**config.mk**
```make
export PLATFORM = asap7
export DESIGN_NAME = fixed_to_float_packer
export DESIGN_NICKNAME = d
export VERILOG_FILES = /design/src/rtl/fixed_to_float_packer.sv
export SDC_FILE = /design/constraint.sdc
export NUM_CORES = 1
export LEC_CHECK = 0
export ABC_CLOCK_PERIOD_IN_PS = 360
export BUFFER_PORTS_ARGS = -buffer_cell BUFx3_ASAP7_75t_R
export CAP_MARGIN = 20
export CELL_PAD_IN_SITES_DETAIL_PLACEMENT = 0
export CELL_PAD_IN_SITES_GLOBAL_PLACEMENT = 1
export CORE_MARGIN = 1
export CORE_UTILIZATION = 35
export CORNER = BC
export DETAILED_ROUTE_END_ITERATION = 10
export GPL_ROUTABILITY_DRIVEN = 0
export GPL_TIMING_DRIVEN = 0
export PLACE_DENSITY = 0.67
export SYNTH_ARGS = -nofsm -noshare
export SYNTH_HDL_FRONTEND = slang
export SYNTH_SLANG_ARGS = --single-unit
export TNS_END_PERCENT = 10
```
**constraint.sdc**
```tcl
# times in ps, capacitances in fF
create_clock -name clk -period 360 [get_ports clk]
set_input_delay 18 -clock clk [delete_from_list [all_inputs] [get_ports clk]]
set_output_delay 18 -clock clk [all_outputs]
set_load 5 [all_outputs]
```
**src/rtl/fixed_to_float_packer.sv**
```systemverilog
// Serial fixed-point to packed-float converter: takes |x|, normalises one bit
// per cycle, then rounds to nearest-even and emits {sign, exponent, mantissa}.
module fixed_to_float_packer #(
  parameter int montissa_length           = 23,
  parameter int number_of_integer         = 12,
  parameter int number_of_floating_points = 12
) (
  input  logic                                                clk,
  input  logic                                                reset_n,
  input  logic                                                start,
  input  logic [number_of_integer+number_of_floating_points-1:0] fixed_in,
  output logic                                                ready,
  output logic                                                valid,
  output logic [montissa_length+8:0]                          out
);

  localparam int W  = number_of_integer + number_of_floating_points;
  localparam int ML = montissa_length;

  // Exponent of bit W-1; the exponent never leaves 1..254, so 8 bits suffice.
  localparam logic [7:0] EXP_INIT = 8'(number_of_integer + 126);

  localparam logic [1:0] IDLE      = 2'd0;
  localparam logic [1:0] NORMALIZE = 2'd1;
  localparam logic [1:0] ROUND     = 2'd2;

  logic [1:0]    state;
  logic [W-1:0]  mag;
  logic [7:0]    exp;
  logic          sign;
  logic          zero;

  logic [W-1:0]  abs_in;
  logic [ML-1:0] mant_raw;
  logic          guard;
  logic          sticky;
  logic          inc;
  logic          carry;
  logic [ML-1:0] mant_rnd;
  logic [7:0]    exp_rnd;

  assign abs_in = fixed_in[W-1] ? (~fixed_in + W'(1)) : fixed_in;
  assign ready  = (state == IDLE);

  // Split the bits below the hidden one into kept mantissa, guard and sticky.
  generate
    if (W == 1) begin : g_no_frac
      assign mant_raw = '0;
      assign guard    = 1'b0;
      assign sticky   = 1'b0;
    end else if (W - 1 <= ML) begin : g_pad
      assign mant_raw = ML'(mag[W-2:0]) << (ML - (W - 1));
      assign guard    = 1'b0;
      assign sticky   = 1'b0;
    end else begin : g_trunc
      localparam logic [W-2:0] LOW_MASK = {(W-1){1'b1}} >> (ML + 1);
      assign mant_raw = mag[W-2 -: ML];
      assign guard    = mag[W-2-ML];
      assign sticky   = |(mag[W-2:0] & LOW_MASK);
    end
  endgenerate

  // NOTE: every always_comb output gets a value on every path, so no latch is inferred.
  always_comb begin
    inc               = guard & (sticky | mant_raw[0]);
    {carry, mant_rnd} = {1'b0, mant_raw} + {{ML{1'b0}}, inc};
    exp_rnd           = exp + {7'd0, carry};
  end

  // NOTE: sequential state uses non-blocking assignments so all registers update together.
  always_ff @(posedge clk or negedge reset_n) begin
    if (!reset_n) begin
      state <= IDLE;
      mag   <= '0;
      exp   <= '0;
      sign  <= 1'b0;
      zero  <= 1'b0;
      valid <= 1'b0;
      out   <= '0;
    end else begin
      valid <= 1'b0;
      case (state)
        IDLE: begin
          if (start) begin
            sign  <= fixed_in[W-1];
            mag   <= abs_in;
            exp   <= EXP_INIT;
            zero  <= (abs_in == '0);
            state <= (abs_in == '0) ? ROUND : NORMALIZE;
          end
        end
        NORMALIZE: begin
          if (mag[W-1]) begin
            state <= ROUND;
          end else begin
            mag <= mag << 1;
            exp <= exp - 8'd1;
          end
        end
        ROUND: begin
          // A zero sample always yields +0, never -0.
          out   <= zero ? '0 : {sign, exp_rnd, mant_rnd};
          valid <= 1'b1;
          state <= IDLE;
        end
        default: state <= IDLE;
      endcase
    end
  end

endmodule

```
-- Yosys cells after proc, flatten, opt, wreduce, memory -nomap -nowiden
Cells that the tools add are included.
- bits in registers: 69
- logic and storage cells: 36
- add/sub/neg operators: 2
- equal/unequal tests: 5
- muxes and demuxes: 13
- bitwise operators: 1
- reductions and logical operators: 7
- operator list (operator ; count):
    24-bit two-way mux ; 3
    24-bit case mux with 2 select lines ; 1
    32-bit two-way mux ; 1
    24-bit by 1-bit adder with 24-bit output (second input constant) ; 1
    24-bit logical NOT ; 1
    24-bit NOT ; 1
    8-bit two-way mux ; 2
    8-bit case mux with 2 select lines ; 1
    8-bit by 1-bit subtractor with 8-bit output (second input constant) ; 1
    2-bit two-way mux ; 3
    2-bit inequality test (second input constant) ; 3
    2-bit AND reduction ; 3
    2-bit case mux with 2 select lines ; 1
    3-bit AND reduction ; 1
    2-bit by 1-bit == test with 1-bit output (second input constant) ; 1
    2-bit == test (second input constant) ; 1
    2-bit logical NOT ; 1
    2-bit nonzero test ; 1
    1-bit two-way mux ; 1

-- Depth between registers and ports, before layout
- word-level depth: 7
- mapped depth: 7
- depth with buffers taken out: 6

-- Worst setup path after synthesis
Ideal clock, no wire load.
- path kind: register to register
- from: register state[1]
- to: register exp[7]
- library setup time: 15.3 ps
- data arrival time: 183.5 ps
- required time: 344.7 ps
- path slack: 161.2 ps
- stages on the path, launching flop included: 8
- buffers on the path: 1
- clock period less this slack: 198.8 ps
- cells stage by stage: DFFASRHQNx1 INVx1 OR3x1 BUFx2 NAND2x1 AND5x1 XOR2x2 NAND2x1
- longest elaborated chain between the ends: 3
- RTL lines (element ; line ; text):
    start, declared ; 27 ; logic [1:0] state;
    start signal, assigned ; 89 ; state <= (abs_in == '0) ? ROUND : NORMALIZE;
    2-bit by 1-bit == test with 1-bit output / 2-bit logical NOT (equally long branches) ; 82 ; case (state)
    2-bit inequality test (no source line) / 2-bit nonzero test (equally long branches) ; n/a ;
    3-bit AND reduction (no source line) ; n/a ;
    end signal, assigned ; 97 ; exp <= exp - 8'd1;
    end, declared ; 29 ; logic [7:0] exp;
Several ways; a longest one is shown, not always the timed one.
A chain may end at the register's enable or synchronous reset.

-- Worst setup path in the final report
- from: register state[1]
- to: register out[15]
- longest elaborated chain between the ends: 1
- RTL lines (element ; line ; text):
    2-bit == test ; 82 ;
    end signal, assigned ; 102 ; out <= zero ? '0 : {sign, exp_rnd, mant_rnd};
    end, declared ; 14 ; output logic [montissa_length+8:0] out
No other way between the ends.

==> flow_summary.json <==
{
  "status": "finished clean",
  "r2r-start": "state[1]$_DFFE_PN0P_",
  "arrival_ps": 256,
  "port_buffers": 60,
  "synth_warnings": 1,
  "slowest_stage": "DFFASRHQNx1",
  "startpoint": "state[1]$_DFFE_PN0P_",
  "critPathKind": "flop to flop",
  "max-slew-margin-rel": 0.475,
  "drv_cap": 0,
  "die-area_um2": 211,
  "hold_class": "input port to flop",
  "drt-wirelength-per-cell_um": 1.89,
  "cts_resized": 0,
  "synthArstFlopShare": 1.00,
  "final_cell_mix": "DFFASRHQNx1 (69), TIEHIx1 (69), BUFx3 (61)",
  "cp_max_fo": 10,
  "tritoncts": "built",
  "cts_sinks": 69,
  "clk_latency_ps": 46,
  "pre_cts_ws_ps": 138,
  "crit_buf_inv": 4,
  "first_pass_iters": 3,
  "fmax_mhz": 4450,
  "crit_cells": 6,
  "peakVddDrop_v": 0.00359,
  "grt_max_degree": 70,
  "setup-tns-final_ps": 0,
  "vias_per_cell": 6.32,
  "track_usage": 0.0689,
  "cpPeakStageDelay_ps": 57,
  "reg2reg_to": "out[15]$_DFFE_PN0P_",
  "max-clock-path-buffers": 2,
  "vias": 3822,
  "synth.top_cell.area_share": 0.476,
  "core_um2": 155,
  "hpwl_um": 889,
  "synth_cells": 361,
  "drive_gt1_frac": 0.312,
  "finalNetCount": 537,
  "fp-row-count": 46,
  "cp_cell_sequence": "INVx1 -> NAND2x1 -> INVx1 -> BUFx2 -> BUFx2 -> OAI21x1",
  "grt_pass1_wl_um": 1850,
  "htree_levels": 3,
  "power.leakage_nw": 32.0,
  "start_util": 0.354,
  "slew_violations": 0,
  "setup_viol": 0,
  "cp-end-kind": "flop",
  "rrSetupSlack_ps": 136,
  "cts_buffers": 9,
  "synth_largest_area_cell": "DFFASRHQNx1",
  "synthTopCellsByArea": "DFFASRHQNx1 (48%), OAI21x1 (6.8%), OR3x1 (5.7%)",
  "wirelength_um": 1150,
  "ys_types": 34,
  "fp.dieH_um": 14.5,
  "drc": 0,
  "boundaryPins": 61,
  "path_clk_slew_ps": 17,
  "synth-seq-area-share": 0.476,
  "critical_path.top_delay_family": "buffers and inverters",
  "area_growth_pct": 24.5,
  "whs_ps": 1.63,
  "min_path_cells": 3,
  "finalCritPeriodShare": 0.624,
  "synth_area_um2": 54.9,
  "stdcell_area_um2": 68.4,
  "rsz0062_at_grt": "false",
  "cp-start-kind": "flop",
  "period_needed_ps": 224,
  "tightestPinTransition_ps": 168,
  "r2r.worst_path.cells": 6,
  "drt-initial-drc-count": 58,
  "dpl_cell_area_um2": 65.8,
  "cts_root_buf": "BUFx4",
  "first_global_vias": 3574,
  "power_per_cell_area_nw_per_um2": 22800,
  "clock_skew_ps": 3.01,
  "ys_ff_latch": 69,
  "endpoint": "out[15]$_DFFE_PN0P_",
  "synthFlopType": "DFFASRHQNx1",
  "final_antenna_net_count": 0,
  "die_w_um": 14.5,
  "cp.required_ps": 392,
  "diodes": 0,
  "fin_ws_ps": 136,
  "hold_viol_final": 0,
  "syn_area_per_cell_um2": 0.152,
  "grt_overflow": 0
}
-- state kept, by name, summed over array words and instances, names as in the netlist --
signal  cells
exp         8
mag        24
out        32
sign        1
state       2
valid       1
zero        1
-- cells in the mapped netlist (4+ instances only) --
library cell,instances
OA21x2,10
XOR2x2,12
AOI21x1,5
INVx1,46
AND2x2,7
AND3x1,10
AO21x1,26
NAND2x1,14
OAI21x1,32
BUFx2,18
OA22x2,4
XNOR2x2,9
OR3x1,36
OR4x1,7
AND5x1,4
OAI22x1,15
DFFASRHQNx1,69
OR2x2,7
-- worst min path at each step --
stage                              startpoint                  end  slack (ps)
final                             fixed_in[6]   mag[6]$_DFFE_PN0P_           2
after global placement     out[2]$_DFFE_PN0P_   out[2]$_DFFE_PN0P_          38
after floorplan                       reset_n   exp[0]$_DFFE_PN0P_           1
after CTS                             reset_n  out[27]$_DFFE_PN0P_         0.1
after detailed placement  out[13]$_DFFE_PN0P_  out[13]$_DFFE_PN0P_          38
after global routing              fixed_in[6]   mag[6]$_DFFE_PN0P_        0.09
-- metal layers --
layer / track usage / wire, µm
M2: 0.171 / 514
M3: 0.125 / 523
M4: 0.0201 / 77
M5: 0.0225 / 31
M6: 0 / 0
M7: 0 / 0
-- timing repair --
action,CTS,global route
setup buffers,0,0
hold buffers,8,2
hold endpoints to repair,8,2
-- cells by family after synthesis --
kind of cell	synth area share
AOI/OAI and AO/OA	0.230
xor gates and xnor gates	0.0677
buffers and inverters	0.0648
DFF	0.476
other	0.000797
and+or+nand+nor	0.160
-- area by class of cell --
cell class	instances	area [µm²]
Tie cell	69	3.02
Sequential cell	69	26.2
Fill cell	827	86.6
Inverter	46	2.01
Timing Repair Buffer	70	5.98
Multi-Input combinational cell	225	25.2
Tap cell	92	2.68
Buffer	20	1.55
Clock buffer	14	1.81
-- worst reg2reg max path, delay by kind of cell (launching register included) --
family,cells,stage delay [ps]
flip-flops,1,57
buffers and inverters,4,114
AND/OR/NAND/NOR,1,25
AO/OA/AOI/OAI,1,14
-- power breakdown --
group / switching [mW] / total [mW] / internal, mW
Sequential: 0.119 / 0.582 / 0.463
Clock: 0.0952 / 0.220 / 0.125
Combinational: 0.423 / 0.756 / 0.334
-- per-stage QoR --
| stage | instances | utilization | power (mW) |
|---|---|---|---|
| 2_1_floorplan | 429 | - | 1.16 |
| 3_3_place_gp | 581 | 0.425 | 1.34 |
| 3_5_place_dp | 581 | 0.425 | 1.35 |
| 4_1_cts | 603 | 0.440 | 1.57 |
| 5_1_grt | 605 | 0.441 | 1.62 |
| 6_report | 605 | 0.441 | 1.56 |
(Power assumes the default switching activity.)
